File: src/rtl/seg7_pkg.sv
// Shared definitions for the multiplexed seven-segment display: segment
// patterns (a..g in bits 0..6, active-high), converter states, and helpers.
package seg7_pkg;

    localparam logic [6:0] SEG_BLANK = 7'b0000000;
    localparam logic [6:0] SEG_DASH  = 7'b1000000;
    localparam logic [6:0] SEG_0     = 7'b0111111;
    localparam logic [6:0] SEG_1     = 7'b0000110;
    localparam logic [6:0] SEG_2     = 7'b1011011;
    localparam logic [6:0] SEG_3     = 7'b1001111;
    localparam logic [6:0] SEG_4     = 7'b1100110;
    localparam logic [6:0] SEG_5     = 7'b1101101;
    localparam logic [6:0] SEG_6     = 7'b1111101;
    localparam logic [6:0] SEG_7     = 7'b0000111;
    localparam logic [6:0] SEG_8     = 7'b1111111;
    localparam logic [6:0] SEG_9     = 7'b1101111;

    typedef enum logic [1:0] {
        CONV_IDLE,
        CONV_SHIFT,
        CONV_DONE
    } convState_t;

    // Enough BCD digits to hold any BIN_W-bit value, and never fewer than
    // the number of display digits.
    function automatic int seg7_nbcd(input int binW, input int digits);
        int needed;
        needed = (binW + 2) / 3;
        return (digits > needed) ? digits : needed;
    endfunction

    // Codes 10..15 are unreachable from the converter and map to blank.
    function automatic logic [6:0] seg7_decode(input logic [3:0] bcd);
        case (bcd)
            4'd0:    return SEG_0;
            4'd1:    return SEG_1;
            4'd2:    return SEG_2;
            4'd3:    return SEG_3;
            4'd4:    return SEG_4;
            4'd5:    return SEG_5;
            4'd6:    return SEG_6;
            4'd7:    return SEG_7;
            4'd8:    return SEG_8;
            4'd9:    return SEG_9;
            default: return SEG_BLANK;
        endcase
    endfunction

endpackage

File: src/rtl/bin2bcd_seq.sv
// Sequential double-dabble converter: one shift-add-3 step per clock.
// Ready is low while shifting; the done cycle presents the final BCD and
// also accepts the next value, so back-to-back conversions lose no cycle.
module bin2bcd_seq
    import seg7_pkg::*;
#(
    parameter int BIN_W = 8,
    parameter int NBCD  = 3
) (
    input  logic                clk,
    input  logic                rst_n,
    input  logic                i_valid,
    input  logic [BIN_W-1:0]    i_binary,
    output logic                o_ready,
    output logic                o_done,
    output logic [NBCD*4-1:0]   o_bcd
);

    localparam int CNT_W = $clog2(BIN_W + 1);

    convState_t          r_state;
    convState_t          w_nextState;
    logic [BIN_W-1:0]    r_bin;
    logic [NBCD*4-1:0]   r_bcd;
    logic [NBCD*4-1:0]   w_adjusted;
    logic [NBCD*4-1:0]   w_shifted;
    logic [CNT_W-1:0]    r_cnt;
    logic                w_accept;
    logic                w_lastShift;

    assign o_bcd = r_bcd;

    // Converter state register; reset abandons any conversion in flight.
    always_ff @(posedge clk or negedge rst_n) begin
        if (!rst_n) begin
            r_state <= CONV_IDLE;
        end else begin
            r_state <= w_nextState;
        end
    end

    // Next state plus handshake outputs; accept is possible in idle and done.
    always_comb begin
        w_nextState = r_state;
        o_ready     = 1'b0;
        o_done      = 1'b0;
        w_accept    = 1'b0;
        w_lastShift = (r_cnt == CNT_W'(BIN_W - 1));
        case (r_state)
            CONV_IDLE: begin
                o_ready = 1'b1;
                if (i_valid) begin
                    w_accept    = 1'b1;
                    w_nextState = CONV_SHIFT;
                end
            end
            CONV_SHIFT: begin
                if (w_lastShift) begin
                    w_nextState = CONV_DONE;
                end
            end
            CONV_DONE: begin
                o_ready = 1'b1;
                o_done  = 1'b1;
                if (i_valid) begin
                    w_accept    = 1'b1;
                    w_nextState = CONV_SHIFT;
                end else begin
                    w_nextState = CONV_IDLE;
                end
            end
            default: begin
                w_nextState = CONV_IDLE;
            end
        endcase
    end

    // One double-dabble step: add 3 to every digit >= 5, then shift in the
    // next binary MSB.
    always_comb begin
        w_adjusted = r_bcd;
        for (int d = 0; d < NBCD; d++) begin
            if (r_bcd[d*4 +: 4] >= 4'd5) begin
                w_adjusted[d*4 +: 4] = r_bcd[d*4 +: 4] + 4'd3;
            end
        end
        w_shifted = {w_adjusted[NBCD*4-2:0], r_bin[BIN_W-1]};
    end

    // Datapath: capture on accept, otherwise shift while converting.
    always_ff @(posedge clk or negedge rst_n) begin
        if (!rst_n) begin
            r_bin <= '0;
            r_bcd <= '0;
            r_cnt <= '0;
        end else if (w_accept) begin
            r_bin <= i_binary;
            r_bcd <= '0;
            r_cnt <= '0;
        end else if (r_state == CONV_SHIFT) begin
            r_bin <= r_bin << 1;
            r_bcd <= w_shifted;
            r_cnt <= r_cnt + CNT_W'(1);
        end
    end

endmodule

File: src/rtl/seven_seg_scan_n.sv
// Multiplexed seven-segment driver: converts a binary value to BCD, holds
// it in a display register, and scans the digits with a prescaled index.
module seven_seg_scan_n
    import seg7_pkg::*;
#(
    parameter int BIN_W    = 8,
    parameter int DIGITS   = 3,
    parameter int PRESCALE = 131072,
    parameter int BLANK_LZ = 1
) (
    input  logic                clk,
    input  logic                rst_n,
    input  logic [BIN_W-1:0]    binary,
    input  logic                bin_valid,
    output logic                bin_ready,
    output logic [6:0]          seg,
    output logic [DIGITS-1:0]   ca,
    output logic                overflow
);

    localparam int NBCD  = seg7_nbcd(BIN_W, DIGITS);
    localparam int PRE_W = $clog2(PRESCALE);
    localparam int IDX_W = (DIGITS > 1) ? $clog2(DIGITS) : 1;

    logic                  w_done;
    logic [NBCD*4-1:0]     w_bcd;
    logic                  w_bcdOvf;
    logic                  w_tick;
    logic [PRE_W-1:0]      r_pre;
    logic [IDX_W-1:0]      r_idx;
    logic [DIGITS*4-1:0]   r_disp;
    logic                  r_ovf;
    logic [3:0]            w_digit;
    logic                  w_nonzeroAbove;
    logic [6:0]            w_segNext;
    logic [DIGITS-1:0]     w_caNext;
    logic [6:0]            r_seg;
    logic [DIGITS-1:0]     r_ca;

    bin2bcd_seq #(
        .BIN_W (BIN_W),
        .NBCD  (NBCD)
    ) u_conv (
        .clk      (clk),
        .rst_n    (rst_n),
        .i_valid  (bin_valid),
        .i_binary (binary),
        .o_ready  (bin_ready),
        .o_done   (w_done),
        .o_bcd    (w_bcd)
    );

    assign seg      = r_seg;
    assign ca       = r_ca;
    assign overflow = r_ovf;
    assign w_tick   = (r_pre == PRE_W'(PRESCALE - 1));

    // Any nonzero BCD digit beyond the display width means overflow.
    always_comb begin
        w_bcdOvf = 1'b0;
        for (int d = DIGITS; d < NBCD; d++) begin
            if (w_bcd[d*4 +: 4] != 4'd0) begin
                w_bcdOvf = 1'b1;
            end
        end
    end

    // Prescaler and digit index; the index steps on prescaler terminal count.
    always_ff @(posedge clk or negedge rst_n) begin
        if (!rst_n) begin
            r_pre <= '0;
            r_idx <= '0;
        end else if (w_tick) begin
            r_pre <= '0;
            r_idx <= (r_idx == IDX_W'(DIGITS - 1)) ? '0 : r_idx + IDX_W'(1);
        end else begin
            r_pre <= r_pre + PRE_W'(1);
        end
    end

    // Display register loads every digit at once when a conversion finishes.
    always_ff @(posedge clk or negedge rst_n) begin
        if (!rst_n) begin
            r_disp <= '0;
            r_ovf  <= 1'b0;
        end else if (w_done) begin
            r_disp <= w_bcd[DIGITS*4-1:0];
            r_ovf  <= w_bcdOvf;
        end
    end

    // Select the active digit, apply overflow dash and leading-zero blanking.
    always_comb begin
        w_digit        = 4'd0;
        w_nonzeroAbove = 1'b0;
        for (int j = 0; j < DIGITS; j++) begin
            if (IDX_W'(j) == r_idx) begin
                w_digit = r_disp[j*4 +: 4];
            end
            if (IDX_W'(j) >= r_idx && r_disp[j*4 +: 4] != 4'd0) begin
                w_nonzeroAbove = 1'b1;
            end
        end
        if (r_ovf) begin
            w_segNext = SEG_DASH;
        end else if (BLANK_LZ != 0 && r_idx != '0 && !w_nonzeroAbove) begin
            w_segNext = SEG_BLANK;
        end else begin
            w_segNext = seg7_decode(w_digit);
        end
        w_caNext = ~(DIGITS'(1) << r_idx);
    end

    // Registered outputs so segment and anode always change together.
    always_ff @(posedge clk or negedge rst_n) begin
        if (!rst_n) begin
            r_seg <= SEG_BLANK;
            r_ca  <= '1;
        end else begin
            r_seg <= w_segNext;
            r_ca  <= w_caNext;
        end
    end

endmodule

File: config.mk
export PLATFORM = asap7
export DESIGN_NAME = seven_seg_scan_n
export DESIGN_NICKNAME = d
export VERILOG_FILES = /design/src/rtl/seg7_pkg.sv /design/src/rtl/bin2bcd_seq.sv /design/src/rtl/seven_seg_scan_n.sv
export SDC_FILE = /design/constraint.sdc
export NUM_CORES = 1
export LEC_CHECK = 0
export BUFFER_PORTS_ARGS = -buffer_cell BUFx2_ASAP7_75t_R
export CAP_MARGIN = 20
export CORE_AREA = 1.2 1.2 13.2 13.4
export CORNER = BC
export CTS_CLUSTER_DIAMETER = 5
export DETAILED_ROUTE_END_ITERATION = 7
export DIE_AREA = 0 0 14.4 14.6
export HOLD_SLACK_MARGIN = 15.0
export PLACE_DENSITY = 0.53
export SLEW_MARGIN = 20
export SYNTH_ARGS = -nofsm -noshare
export SYNTH_HDL_FRONTEND = slang
export SYNTH_SLANG_ARGS = --single-unit
File: constraint.sdc
# times in ps, capacitances in fF
create_clock -name clk -period 360 [get_ports clk]
set_clock_uncertainty 10 [all_clocks]
set_input_delay 18 -clock clk [delete_from_list [all_inputs] [get_ports clk]]
set_output_delay 18 -clock clk [all_outputs]
set_load 2 [all_outputs]
File: asap7_excerpts/config.mk
# Some lines of asap7/config.mk
# The design's config.mk overrides what is set with ?=.
export DONT_USE_CELLS          = *x1p*_ASAP7* *xp*_ASAP7*
export DONT_USE_CELLS          += SDF* ICG*
export PLACE_DENSITY ?= 0.60
export MIN_ROUTING_LAYER       ?= M2
export MIN_CLK_ROUTING_LAYER   ?= M4
export MAX_ROUTING_LAYER       ?= M7
File: asap7_excerpts/tech.lef
# Some lines of asap7/lef/asap7_tech_1x_201209.lef
LAYER M2
  TYPE ROUTING ;
  DIRECTION HORIZONTAL ;
  WIDTH 0.018 ;
  PITCH 0.045 0.036 ;
END M2
LAYER M3
  TYPE ROUTING ;
  DIRECTION VERTICAL ;
  PITCH 0.036 ;
  WIDTH 0.018 ;
END M3
LAYER M4
  TYPE ROUTING ;
  DIRECTION HORIZONTAL ;
  PITCH 0.048 ;
  WIDTH 0.024 ;
END M4
LAYER M5
  TYPE ROUTING ;
  DIRECTION VERTICAL ;
  PITCH 0.048 ;
  WIDTH 0.024 ;
END M5
LAYER M6
  TYPE ROUTING ;
  DIRECTION HORIZONTAL ;
  PITCH 0.064 ;
  WIDTH 0.032 ;
END M6
LAYER M7
  TYPE ROUTING ;
  DIRECTION VERTICAL ;
  PITCH 0.064 ;
  WIDTH 0.032 ;
  TYPE ROUTING ;
  DIRECTION VERTICAL ;
END M7
# Some lines of asap7/lef/asap7sc7p5t_28_R_1x_220121a.lef
SITE asap7sc7p5t
  CLASS CORE ;
  SIZE 0.054 BY 0.270 ;
END asap7sc7p5t
File: asap7_excerpts/setRC.tcl
# Some lines of asap7/setRC.tcl
# Resistance in kohm and capacitance in fF, per um of wire. Final timing uses extracted values instead.
set_layer_rc -layer M2 -resistance 4.62311E-02 -capacitance 1.84542E-01
set_layer_rc -layer M3 -resistance 3.63251E-02 -capacitance 1.53955E-01
set_layer_rc -layer M4 -resistance 2.03083E-02 -capacitance 1.89434E-01
set_layer_rc -layer M5 -resistance 1.93005E-02 -capacitance 1.71593E-01
set_layer_rc -layer M6 -resistance 1.18619E-02 -capacitance 1.76146E-01
set_layer_rc -layer M7 -resistance 1.25311E-02 -capacitance 1.47030E-01
set_wire_rc -signal -resistance 3.23151E-02 -capacitance 1.73323E-01
set_wire_rc -clock -resistance 5.13971E-02 -capacitance 1.44549E-01
File: asap7_excerpts/cells.lib
/* An excerpt, not the whole library; the values are those that the flow read. Cells: for some kinds
   of gate, the type with the most total area after synthesis (run 1). Some cells of the worst setup
   path after synthesis (run 1) are included. Some of that path's arcs have their delay table, in
   full. The other tables are samples, cut to their first index points. Units and nominal
   conditions, the same in each file, are given once. Everything else is left out. */
/* asap7/lib/NLDM/asap7sc7p5t_AO_RVT_FF_nldm_211120.lib.gz */
library (asap7sc7p5t_AO_RVT_FF_nldm_211120) {
  delay_model : table_lookup;
  capacitive_load_unit (1,ff);
  leakage_power_unit : "1pW";
  time_unit : "1ps";
  voltage_unit : "1V";
  nom_temperature : 0;
  nom_voltage : 0.77;
  operating_conditions (PVT_0P77V_0C) {
    process : 1;
    temperature : 0;
    voltage : 0.77;
  }
  cell (AO21x1_ASAP7_75t_R) {
    area : 0.08748;
    leakage_power () {
      value : 82.0151;
    }
    pin (Y) {
      direction : output;
      function : "(A1 * A2) + (B)";
    }
    pin (A1) {
      direction : input;
      capacitance : 0.620008;
    }
    pin (A2) {
      direction : input;
      capacitance : 0.634173;
    }
    pin (B) {
      direction : input;
      capacitance : 0.634463;
    }
  }
}
/* asap7/lib/NLDM/asap7sc7p5t_OA_RVT_FF_nldm_211120.lib.gz */
library (asap7sc7p5t_OA_RVT_FF_nldm_211120) {
  cell (OA21x2_ASAP7_75t_R) {
    area : 0.10206;
    leakage_power () {
      value : 118.393;
    }
    pin (Y) {
      direction : output;
      function : "(A1 * B) + (A2 * B)";
    }
    pin (A1) {
      direction : input;
      capacitance : 0.618357;
    }
    pin (A2) {
      direction : input;
      capacitance : 0.64849;
    }
    pin (B) {
      direction : input;
      capacitance : 0.636321;
    }
  }
}
/* asap7/lib/NLDM/asap7sc7p5t_SIMPLE_RVT_FF_nldm_211120.lib.gz */
library (asap7sc7p5t_SIMPLE_RVT_FF_nldm_250407) {
  lu_table_template (delay_template_7x7) {
    variable_1 : input_net_transition;
    variable_2 : total_output_net_capacitance;
  }
  cell (NAND2x1_ASAP7_75t_R) {
    area : 0.08748;
    cell_leakage_power : 73.0228;
    leakage_power () {
      value : 73.0228;
    }
    pin (Y) {
      direction : output;
      function : "(!A) + (!B)";
    }
    pin (A) {
      direction : input;
      capacitance : 1.07898;
    }
    pin (B) {
      direction : input;
      capacitance : 1.08055;
    }
  }
  cell (OR2x2_ASAP7_75t_R) {
    area : 0.08748;
    pin (Y) {
      direction : output;
      function : "(A) + (B)";
      timing () {
        related_pin : "B";
        timing_sense : positive_unate;
        timing_type : combinational;
        cell_fall (delay_template_7x7) {
          index_1 ("5, 10, 20, 40, 80, 160, 320");
          index_2 ("1.44, 2.88, 5.76, 11.52, 23.04, 46.08, 92.16");
          values ( \
            "16.225, 18.6723, 22.7741, 29.9902, 43.6245, 70.4818, 124.008", \
            "17.7157, 20.1673, 24.2669, 31.485, 45.1278, 71.9987, 125.53", \
            "20.7449, 23.1828, 27.2918, 34.5244, 48.1613, 75.0262, 128.562", \
            "25.3558, 27.8826, 32.067, 39.4018, 53.0628, 79.912, 133.431", \
            "31.7211, 34.3749, 38.662, 46.0449, 59.873, 86.7579, 140.292", \
            "40.5492, 43.4688, 47.965, 55.4839, 69.2089, 96.2105, 149.902", \
            "53.1257, 56.3535, 61.3534, 69.1992, 83.0302, 109.82, 163.451" \
          );
        }
      }
    }
    pin (A) {
      direction : input;
      capacitance : 0.574119;
    }
    pin (B) {
      direction : input;
      capacitance : 0.572042;
    }
  }
  cell (XOR2x2_ASAP7_75t_R) {
    area : 0.16038;
    cell_leakage_power : 157.72;
    leakage_power () {
      value : 157.72;
    }
    pin (Y) {
      direction : output;
      function : "(A * !B) + (!A * B)";
      timing () {
        related_pin : "B";
        timing_sense : non_unate;
        timing_type : combinational;
        cell_rise (delay_template_7x7) {
          index_1 ("5, 10, 20, 40, 80, 160, 320");
          index_2 ("1.44, 2.88, 5.76, 11.52, 23.04, 46.08, 92.16");
          values ( \
            "23.7563, 26.3745, 30.8549, 38.8895, 54.2573, 84.6917, 145.422", \
            "25.3921, 28.0178, 32.4869, 40.5247, 55.8974, 86.3347, 147.082", \
            "28.3523, 30.9757, 35.4471, 43.4804, 58.8523, 89.293, 150.045", \
            "32.7811, 35.3928, 39.8584, 47.8967, 63.2699, 93.7107, 154.458", \
            "39.2371, 41.8523, 46.3264, 54.3679, 69.7531, 100.177, 160.907", \
            "48.7828, 51.403, 55.8866, 63.9474, 79.327, 109.777, 170.522", \
            "63.5591, 66.2051, 70.6985, 78.7952, 94.2042, 124.651, 185.44" \
          );
        }
      }
    }
    pin (A) {
      direction : input;
      capacitance : 0.995826;
    }
    pin (B) {
      direction : input;
      capacitance : 1.08174;
    }
  }
}
/* asap7/lib/NLDM/asap7sc7p5t_SEQ_RVT_FF_nldm_220123.lib */
library (asap7sc7p5t_SEQ_RVT_FF_nldm_220123) {
  lu_table_template (delay_template_7x7) {
    variable_1 : input_net_transition;
    variable_2 : total_output_net_capacitance;
  }
  power_lut_template (passive_power_template_7x1) {
    variable_1 : input_transition_time;
  }
  cell (DFFASRHQNx1_ASAP7_75t_R) {
    area : 0.37908;
    leakage_power () {
      value : 190.671;
    }
    pin (QN) {
      direction : output;
      function : "IQN";
      timing () {
        related_pin : "CLK";
        timing_sense : non_unate;
        timing_type : rising_edge;
        cell_fall (delay_template_7x7) {
          index_1 ("5, 10, 20, 40, 80, 160, 320");
          index_2 ("0.72, 1.44, 2.88, 5.76, 11.52, 23.04, 46.08");
          values ( \
            "36.5224, 40.4407, 46.7566, 56.3899, 71.9257, 99.6584, 153.253", \
            "38.0546, 41.9779, 48.2945, 57.9249, 73.4601, 101.169, 154.744", \
            "40.8568, 44.7739, 51.0991, 60.73, 76.2625, 103.966, 157.508", \
            "45.0069, 48.9207, 55.2367, 64.8754, 80.4174, 108.155, 161.747", \
            "50.5199, 54.4289, 60.7485, 70.3828, 85.9414, 113.695, 167.257", \
            "57.7569, 61.6462, 67.9493, 77.5765, 93.1119, 120.851, 174.49", \
            "66.8251, 70.6945, 76.9778, 86.5942, 102.135, 129.85, 183.41" \
          );
        }
      }
    }
    pin (CLK) {
      direction : input;
      capacitance : 0.503152;
      internal_power () {
        when : "(!D * !RESETN * !SETN * !QN)";
        rise_power (passive_power_template_7x1) {
          index_1 ("5, 10");
          values ( \
            "0.3345, 0.32966" \
          );
        }
      }
    }
    pin (D) {
      direction : input;
      capacitance : 0.623429;
    }
    pin (RESETN) {
      direction : input;
      capacitance : 0.802909;
    }
    pin (SETN) {
      direction : input;
      capacitance : 1.16446;
    }
    ff (IQN,IQNN) {
      clear : "!SETN";
      clocked_on : "CLK";
      next_state : "!D";
      preset : "!RESETN";
    }
  }
}
**Yosys cells after proc, flatten, opt, wreduce, memory -nomap -nowiden**

Memories as Yosys holds them, arrays and structs flattened.
Cells that the tools add are included.

- Register bits: 67
- Memory bits (read-only): 112
- Input port bits: 11
- Output and inout port bits: 12
- Word-level logic and storage cells: 73
- Memories kept: 1

- Add/sub/neg operators: 6
- Order comparisons: 6
- Equality and inequality tests: 9
- Shift-type cells: 1
- Mux-type cells: 26
- Bitwise operators: 1
- Reduce and logical (&&, ||, !) cells: 14

Memories:

| memory | depth | width | rd ports | clocked after Yosys merged registers in | write ports | RTL line | text |
|---|---|---|---|---|---|---|---|
| (name not given) | 16 | 7 | 1 | 0 | 0 | seg7_pkg.sv:34 | `case (bcd)` |

Operator list:

| kind | count |
|---|---|
| two-way mux 4 bit | 7 |
| two-way mux 12 bit | 2 |
| adder 17 x 1 -> 17 bit, second input constant | 1 |
| == test 17 bit, second input constant | 1 |
| two-way mux 17 bit | 1 |
| two-way mux 8 bit | 2 |
| >= comparator 4 x 3 -> 1 bit, second input constant | 3 |
| nonzero test 4 bit | 3 |
| adder 4 x 2 -> 4 bit, second input constant | 2 |
| two-way mux 1 bit | 8 |
| two-way mux 7 bit | 1 |
| two-way mux 2 bit | 3 |
| case mux 2 bit (3 select lines) | 1 |
| adder 4 x 1 -> 4 bit, second input constant | 1 |
| == test 2 bit, second input constant | 2 |
| == test 4 x 3 -> 1 bit, second input constant | 1 |
| >= comparator 1 x 2 -> 1 bit, first input constant | 2 |
| logical AND 1 bit | 4 |
| zero test 2 bit | 2 |
| nonzero test 2 bit | 2 |
| adder 3 x 2 -> 3 bit, second input constant | 1 |
| two-way mux 3 bit | 1 |
| inverter 3 bit | 1 |
| left shift 1 x 2 -> 3 bit, first input constant | 1 |
| other kinds (10) | 10 |

**Depth between registers and ports, before layout**

Gate-level depths: netlist (run 1).

- Depth after elaboration: 8
- Mapped depth: 7
- Gate-level depth less buffers: 5

**Hierarchy**

Synthesis (run 1) repeated with hierarchy kept, for this count alone.

- Cell total of the unflattened synthesis: 316
- Area, all modules: 49.543 um^2

By module, submodules not included:

| module | instances | cells each | area an instance (um^2) | sequential area each (um^2) |
|---|---|---|---|---|
| seven_seg_scan_n | 1 | 182 | 29.175 | 15.542 |
| bin2bcd_seq | 1 | 134 | 20.368 | 9.856 |

**Least setup slack after synthesis (run 1)**

OpenSTA, ideal clock, no wires.

- Kind: register -> register
- Start: register r_pre[0]
- End: register r_pre[12]
- Setup time: 14.7 ps
- Data arrival time: 206.9 ps
- Required time: 335.3 ps
- Path slack: 128.4 ps
- Cell stages (with the launch flop): 6
- Buffers on the path: 0
- Period minus slack after synthesis: 231.6 ps
- Cell sequence: DFFASRHQNx1 OR5x1 OR4x1 OR4x1 OR2x2 XOR2x2

- Longest elaborated chain between the ends: 2
- Elaborated cells between the ends (all ways): 3
- Those cells by class: add/sub: 1; eq/ne: 1; mux: 1

RTL lines:

| what | RTL line | text |
|---|---|---|
| from (decl) | seven_seg_scan_n.sv:29 | `logic [PRE_W-1:0] r_pre;` |
| from (signal assigned) | seven_seg_scan_n.sv:77 | `r_pre <= r_pre + PRE_W'(1);` |
| adder 17 x 1 -> 17 bit / == test 17 bit (equally long branches) | seven_seg_scan_n.sv:77, seven_seg_scan_n.sv:56 |  |
| two-way mux 17 bit * | seven_seg_scan_n.sv:73 | `end else if (w_tick) begin` |

Every way passes the cells marked *; elsewhere a longest branch is shown, timed or not.
A chain may end at the register's enable or synchronous reset.

**Worst setup path in the final report (run 1)**

- Start: register u_conv.r_state[0]
- End: register u_conv.r_bin[0]

- Longest elaborated chain between the ends: 4
- Elaborated cells between the ends (all ways): 7
- Those cells by class: eq/ne: 2; mux: 2; reduce/logical: 3

RTL lines:

| what | RTL line | text |
|---|---|---|
| from (decl) | bin2bcd_seq.sv:21 | `convState_t r_state;` |
| from (signal assigned) | bin2bcd_seq.sv:38 | `r_state <= w_nextState;` |
| == test 2 bit / zero test 2 bit (equally long branches) | bin2bcd_seq.sv:49 | `case (r_state)` |
| OR reduction 2 bit (no line) | - |  |
| two-way mux 1 bit | - |  |
| two-way mux 8 bit / nonzero test 2 bit (equally long branches) | - |  |
| to (signal assigned) | bin2bcd_seq.sv:97 | `r_bin <= i_binary;` |
| to (signal assigned) | bin2bcd_seq.sv:101 | `r_bin <= r_bin << 1;` |
| to (decl) | bin2bcd_seq.sv:23 | `logic [BIN_W-1:0] r_bin;` |

Parallel ways exist; a longest one is shown, timed or not.

**The excerpt's cells in the synthesized netlist (run 1)**

Cells by type:

| cell type | count | total area (um^2) |
|---|---|---|
| DFFASRHQNx1 | 67 | 25.398 |
| AO21x1 | 25 | 2.187 |
| NAND2x1 | 25 | 2.187 |
| OA21x2 | 20 | 2.041 |
| XOR2x2 | 11 | 1.764 |
| OR2x2 | 3 | 0.262 |
| types not in the excerpt (23) | 165 | 15.134 |
| all cells | 316 | 48.974 |

**Worst setup path after synthesis (run 1), arc by arc**

OpenSTA, ideal clock, no wires.

- Kind: register -> register
- Launch clock arrival: 0.0 ps

Arcs:

| cell type | arc | edges | slew at the input (ps) | fanout | load (fF) | cell delay (ps) | output arrival (ps) |
|---|---|---|---|---|---|---|---|
| DFFASRHQNx1 | CLK to QN | rise to fall | 0.0 | 5 | 3.98 | 48.9 | 48.9 |
| OR5x1 | E to Y | fall to fall | 32.1 | 5 | 3.95 | 46.7 | 95.6 |
| OR4x1 | D to Y | fall to fall | 27.8 | 4 | 3.43 | 37.9 | 133.5 |
| OR4x1 | D to Y | fall to fall | 23.6 | 2 | 1.65 | 31.8 | 165.3 |
| OR2x2 | B to Y | fall to fall | 15.1 | 1 | 1.08 | 18.6 | 183.9 |
| XOR2x2 | B to Y | fall to rise | 7.4 | 1 | 0.62 | 23.0 | 206.9 |

- Data arrival time: 206.9 ps
- Required time: 335.3 ps
- Path slack: 128.4 ps

==> reports/qor.yml, run 1 <==
floorplan:
  coreArea_sq_um: 142
  rows: 44
  die-area_sq_um: 210
  pin_count: 23
  dieWidth_microns: 14.4
  die_y_microns: 14.6
  start_util_pct: 34.5
clock_tree:
  clk_pin_slew_ps: 16
  clock-root-buffer: "BUFx4"
  postCtsHoldBufs: 29
  cts_tree: "done"
  cts.sinks: 67
  cts_resized: 0
  cts_buffer_depth: 2
  clk_latency_ps: 46
  cts_made_buffers: 9
  cts_max_level: 3
  cts_setup_buffers: 0
layout:
  final_nets: 442
  fillers: 710
  ff_latch_area_sq_um: 25.4
  antenna_cells: 0
  drive_above_1_share_pct: 31.0
  stdcell_area_sq_um: 59.7
  stdcell_count: 524
  area_growth_pct: 21.9
  multi_input_area_sq_um: 20.5
  final_core_util_pct: 42.1
route:
  vias: 3189
  wl_per_cell_microns: 1.56
  drc: 0
  first_iter_violations: 68
  drt_wl_total_microns: 815
  dr.pass1.iters: 4
  detail-route-antenna-nets: 0
  via_per_inst: 6.09
synth:
  synth_area_leader_cell: "DFFASRHQNx1"
  synth-simple-area-share_pct: 14.8
  synth_xor_area_share_pct: 4.58
  syn_area_per_cell_sq_um: 0.155
  synth_comb_area_leader: "compound AO/OA/AOI/OAI gates"
  synth_cell_types: 29
  ys_seq_elements: 67
  ys.flop_type: "DFFASRHQNx1"
  synth_area_leaders: "DFFASRHQNx1, AO21x1, NAND2x1"
  synth_area_sq_um: 49.0
  synth_top_area_share_pct: 51.9
  synth-async-reset-ratio_pct: 100
  synth_fa_ha_area_share_pct: 0
  syn_inst: 316
  seq_area_frac_synth_pct: 51.9
  ys_warn_count: 1
  synth_compound_area_share_pct: 22.4
timing:
  fmaxAchievable_mhz: 4040
  fin_crit_ps: 247
  grt_setup_unrepaired: "false"
  holdWs_ps: 16.2
  tightestPinTransition_ps: 101
  relSlewSlack_pct: 68.5
  post-route-period-util_pct: 68.7
  setup_tns_ps: 0
  hold_viol_final: 0
  maxSlewViolCount: 0
  finalSetupViolCount: 0
setup_path:
  r2r_start: "u_conv.r_state[0]"
  arrival_ps: 270
  reg2regPathDepth: 6
  cp_max_fo: 19
  r2r-end: "u_conv.r_bin[0]"
  cp-end-kind: "flop"
  path_class: "flop to flop"
  required_ps: 383
  cp-start-kind: "flop"
  r2r_slack_ps: 113
global_routing:
  grt_overflow: 0
  grt_usage_pct: 4.99
  grt_pass1_vias: 2944
  grt_first_pass_wirelength_microns: 1360
  grt_max_degree: 68
power_and_ir_drop:
  p_leak_nw: 26.5
  peakVddDrop_mv: 3.95
  powerDensity_nw_per_um2: 20200
place:
  gp_congestion: 0.499
  placed_cell_area_sq_um: 54.7
  io_buffers: 21
  dp_hpwl_microns: 542
  placed_cells: 473
job:
  cap_viol_max_count: 0
min_path:
  hp-class: "input port to async pin"
outcome:
  outcome: "finished clean"
==> per-layer routing <==
layer | vias up | track usage, % | wire length [microns]
M1 | 1246 | - | -
M2 | 1817 | 10.8 | 348
M3 | 108 | 9.94 | 406
M4 | 18 | 1.60 | 42
M5 | 0 | 2.01 | 18
M6 | 0 | 0 | 0
M7 | - | 0 | 0
==> final cells by class <==
cell class	instances	share of cell area (%)
repair buffers	57	7.81
inverters	37	2.71
tie cells	68	4.98
multi-input cells	191	34.3
flip-flops and latches	67	42.5
well taps	88	4.30
clock buffers	16	3.35
==> stage by stage <==
stage,power [mW],setup slack [ps]
6_report,1.21,113
3_5_place_dp,0.956,122
2_1_floorplan,0.903,128
5_1_grt,1.25,104
4_1_cts,1.21,114
3_3_place_gp,0.953,124
==> logic make-up (layout without fill, tap and decap cells) <==
group | Yosys count | count (layout)
AOI/OAI and AO/OA | 97 | 97
and+or+nand+nor | 80 | 80
DFF | 67 | 67
buffers and inverters | 56 | 110
xor gates and xnor gates | 14 | 14
other | 2 | 68
==> sequential cells by signal, indices dropped and copies added, names as in the netlist <==
register	count
r_pre	17
r_disp	12
u_conv.o_bcd	12
u_conv.r_bin	8
seg	7
u_conv.r_cnt	4
ca	3
r_idx	2
u_conv.r_state	2
==> worst max-delay path, stage by stage (launching register included) <==
cell and delay, ps:
DFFASRHQNx1 40, BUFx3 25, INVx1 18, AND2x2 36, AOI21x1 54, AO32x1 32, BUFx2 14
==> cells in the mapped netlist, drive strengths merged, types with 9 or more instances <==
library cell and instances:
DFFASRHQN 67, INV 37, AO21 25, NAND2 25, OA21 20, BUF 19
OR3 13, AND2 12, AO32 12, XOR2 11, OA211 10, AND3 9
OAI21 9
==> power breakdown <==
part           switching [mW]  internal [mW]
combinational           0.250          0.275
clock                  0.0963          0.135
sequential             0.0886          0.362
==> worst max path at each step <==
stage                       to               from  slack, ps  cells after the start
2_1_floorplan        r_pre[12]           r_pre[0]        128                      5
5_1_grt        u_conv.r_bin[0]  u_conv.r_state[0]        104                      6
6_report       u_conv.r_bin[0]  u_conv.r_state[0]        113                      6
4_1_cts        u_conv.r_bin[0]  u_conv.r_state[0]        114                      6
3_5_place_dp         r_pre[12]           r_pre[0]        122                      5
3_3_place_gp         r_pre[12]           r_pre[0]        124                      5
==> cell usage in the layout (no fill, tap or decap), drive strengths merged <==
master     instances
TIELO              1
AND3               9
NOR3               1
TIEHI             67
AOI211             2
OR5                3
OR4                4
AOI21              7
BUF               73
AND4               3
OR3               13
OA21              20
AO32              12
OAI22              6
NAND2             25
DFFASRHQN         67
XOR2              11
INV               37
OA211             10
AND2              12
XNOR2              3
OA31               1
NOR2               7
AO21              25
AO22               2
OR2                3
AO211              2
AOI22              1
OAI21              9
(Power assumes the default switching activity.)
==> inputs of run 2 (changes only) <==
Settings changed: ABC_AREA set to 1.
Clock period 360 ps to 250 ps, I/O delays scaled along.
==> reports/qor.yml, run 2 <==
outcome:
  outcome: "finished clean"  # unchanged
synth:
  synth_area_leader_cell: "DFFASRHQNx1"  # unchanged
  ys_top_cells_by_count: "DFFASRHQNx1, INVx1, NOR2x1, AO21x1, NAND2x1"  # was DFFASRHQNx1, INVx1, AO21x1, NAND2x1, OA21x2
  syn_inst: 331  # was 316
  ys_seq_elements: 67  # unchanged
  ys.flop_type: "DFFASRHQNx1"  # unchanged
  synth_comb_area_leader: "simple AND/OR/NAND/NOR gates"  # was compound AO/OA/AOI/OAI gates
  synth_xor_area_share_pct: 4.89  # was 4.58%
  synth_area_leaders: "DFFASRHQNx1, NOR2x1, INVx1"  # was DFFASRHQNx1, AO21x1, NAND2x1
  yosysMostFrequentCell: "DFFASRHQNx1"  # unchanged
  synth-simple-area-share_pct: 18.8  # was 14.8%
  synth_fa_ha_area_share_pct: 0  # unchanged
  synth-async-reset-ratio_pct: 100  # unchanged
  seq_area_frac_synth_pct: 51.7  # was 51.9%
  synth_area_sq_um: 49.1  # was 49.0 sq um
  synth_compound_area_share_pct: 16.7  # was 22.4%
  ys_warn_count: 1  # unchanged
  syn_area_per_cell_sq_um: 0.148  # was 0.155 sq um
  synth_top_area_share_pct: 51.7  # was 51.9%
  synth_cell_types: 29  # unchanged
floorplan:
  pin_count: 23  # unchanged
  dieWidth_microns: 14.4  # unchanged
  die_y_microns: 14.6  # unchanged
  coreArea_sq_um: 142  # unchanged
  die-area_sq_um: 210  # unchanged
  rows: 44  # unchanged
  start_util_pct: 34.7  # was 34.5%
clock_tree:
  cts.sinks: 67  # unchanged
  clock-root-buffer: "BUFx4"  # unchanged
  cts_resized: 0  # unchanged
  cts_setup_buffers: 0  # unchanged
  cts_max_level: 3  # unchanged
  cts_buffer_depth: 2  # unchanged
  cts_made_buffers: 9  # unchanged
  clk_pin_slew_ps: 16  # about the same
  clk_latency_ps: 47  # was 46 ps
  cts_tree: "done"  # unchanged
place:
  placed_cells: 502  # was 473
  pre_cts_slack_ps: 34.0  # was 122 ps
  io_buffers: 21  # unchanged
  dp_hpwl_microns: 544  # was 542 microns
  placed_cell_area_sq_um: 55.9  # was 54.7 sq um
  gp_congestion: 0.502  # was 0.499
layout:
  largest_register_ffs: 17  # unchanged
  antenna_cells: 0  # unchanged
  stdcell_area_sq_um: 61.0  # was 59.7 sq um
  stdcell_count: 559  # was 524
  regMostFlops: "r_pre"  # unchanged
  final_cell_mix: "DFFASRHQNx1, TIEHIx1, INVx1"  # was DFFASRHQNx1, TIEHIx1, BUFx2
  area_growth_pct: 24.1  # was 21.9%
  drive_above_1_share_pct: 26.1  # was 31.0%
  fillers: 711  # was 710
  final_nets: 478  # was 442
setup_path:
  reg2regPathDepth: 5  # was 6
  path_class: "flop to flop"  # unchanged
  required_ps: 283  # was 383 ps
  r2r_start: "u_conv.r_state[0]"  # unchanged
  cp-start-kind: "flop"  # unchanged
  r2r-end: "u_conv.r_bin[0]"  # unchanged
  r2r_slack_ps: 24  # was 113 ps
  arrival_ps: 259  # was 270 ps
  cp_max_fo: 23  # was 19
  cp-end-kind: "flop"  # unchanged
timing:
  grt_setup_unrepaired: "false"  # unchanged
  maxSlewViolCount: 0  # unchanged
  tightestPinTransition_ps: 120  # was 101 ps
  finalSetupViolCount: 0  # unchanged
  setup_tns_ps: 0  # unchanged
  relSlewSlack_pct: 62.5  # was 68.5%
  fmaxAchievable_mhz: 4420  # was 4040 MHz
  post-route-period-util_pct: 90.4  # was 68.7%
  fin_ws_ps: 23.9  # was 113 ps
  hold_viol_final: 0  # unchanged
  fin_crit_ps: 226  # was 247 ps
global_routing:
  grt_pass1_vias: 3029  # was 2944
  grt_max_degree: 35  # was 68
  grt_usage_pct: 5.02  # was 4.99%
  grt_overflow: 0  # unchanged
  grt_first_pass_wirelength_microns: 1350  # was 1360 microns
route:
  wl_m3_microns: 387  # was 406 microns
  first_iter_violations: 66  # was 68
  drc: 0  # unchanged
  via_per_inst: 5.67  # was 6.09
  wl_per_cell_microns: 1.42  # was 1.56 microns
  detail-route-antenna-nets: 0  # unchanged
  drt_wl_total_microns: 792  # was 815 microns
  drt-m2-wl_microns: 337  # was 348 microns
  dr.pass1.iters: 4  # unchanged
  vias: 3172  # was 3189
  routed-wl-m4_microns: 45  # was 42 microns
power_and_ir_drop:
  finalPower_mw: 1.64  # was 1.21 mW
  peakVddDrop_mv: 6.13  # was 3.95 mV
  p_leak_nw: 27.4  # was 26.5 nW
  powerDensity_nw_per_um2: 26900  # was 20200 nW/um^2
min_path:
  holdPathStages: 6
  holdPathEnd: "u_conv.r_bin[5]"
  hp-start: "bin_valid"
  hp-class: "input port to flop"  # was input port to async pin
job:
  cap_viol_max_count: 0  # unchanged
run 2: cell types whose count changed in the layout (fill, tap and decap cells not counted), moves of 4 or more:
cell,previous run,this run
OA211x2,10,0
OR3x1,13,3
OA21x2,20,6
BUFx2,56,64
OAI22x1,6,0
NAND2x1,25,16
AO221x1,0,4
NOR2x1,7,39
NOR2x2,0,4
INVx1,37,66
run 2: kinds of logic after synthesis:
logic type | after synthesis
compound gates | 74
flops | 67
other cells | 2
xor+xnor | 15
buf+inv | 77
simple gates | 96
run 2: what timing repair did:
item / in CTS / in global routing
hold buffers: 42 / 0
setup endpoints to repair: 0 / 0
hold endpoints to repair: 43 / 0
run 2: how the worst max path moves through the flow:
stage                                 start              end  slack [ps]  depth (start not counted)
after floorplan                    r_idx[1]           seg[0]          46                          7
after global placement             r_idx[0]           seg[0]          37                          7
after detailed placement           r_idx[0]           seg[0]          34                          6
after CTS                 u_conv.r_state[0]  u_conv.r_bin[0]          29                          5
after global routing      u_conv.r_state[0]  u_conv.r_bin[0]          19                          5
final                     u_conv.r_state[0]  u_conv.r_bin[0]          24                          5
run 2: power by group:
| group | leakage [nW] | switching, mW | internal [mW] |
|---|---|---|---|
| Combinational | 18.3 | 0.355 | 0.342 |
| Sequential | 7.45 | 0.0939 | 0.516 |
| Clock | 1.64 | 0.138 | 0.198 |
| Total | 27.4 | 0.588 | 1.06 |
run 2: per-stage QoR:
step	hold WS, ps	util [%]
2_1_floorplan	-23.3	-
3_3_place_gp	19.6	39.5
3_5_place_dp	19.8	39.5
4_1_cts	15.5	43.0
5_1_grt	16.5	43.0
6_report	18.4	43.0
run 2: critical path, cell delays in order, from the launching register on:
cell and delay (ps):
DFFASRHQNx1 66, AND2x2 28, NOR2x1 45, AO32x1 42, BUFx2 14, BUFx2 12
run 2: cell type report:
type                            count  area (sq um)  area share [%]
Sequential cell                    67          25.4            41.6
Multi-Input combinational cell    185          19.9            32.6
Timing Repair Buffer               67          5.06            8.30
Inverter                           69          3.12            5.12
Tie cell                           68          2.97            4.88
Tap cell                           88          2.57            4.21
Clock buffer                       15          1.98            3.25
run 2: routing by layer:
| layer | vias to the layer above | part of all wire, % | global-route usage, % |
|---|---|---|---|
| M7 | - | 0 | 0 |
| M6 | 0 | 0 | 0 |
| M5 | 0 | 2.8 | 2.33 |
| M3 | 106 | 49 | 9.85 |
| M1 | 1264 | - | - |
| M2 | 1781 | 43 | 10.8 |
| M4 | 21 | 5.7 | 1.62 |
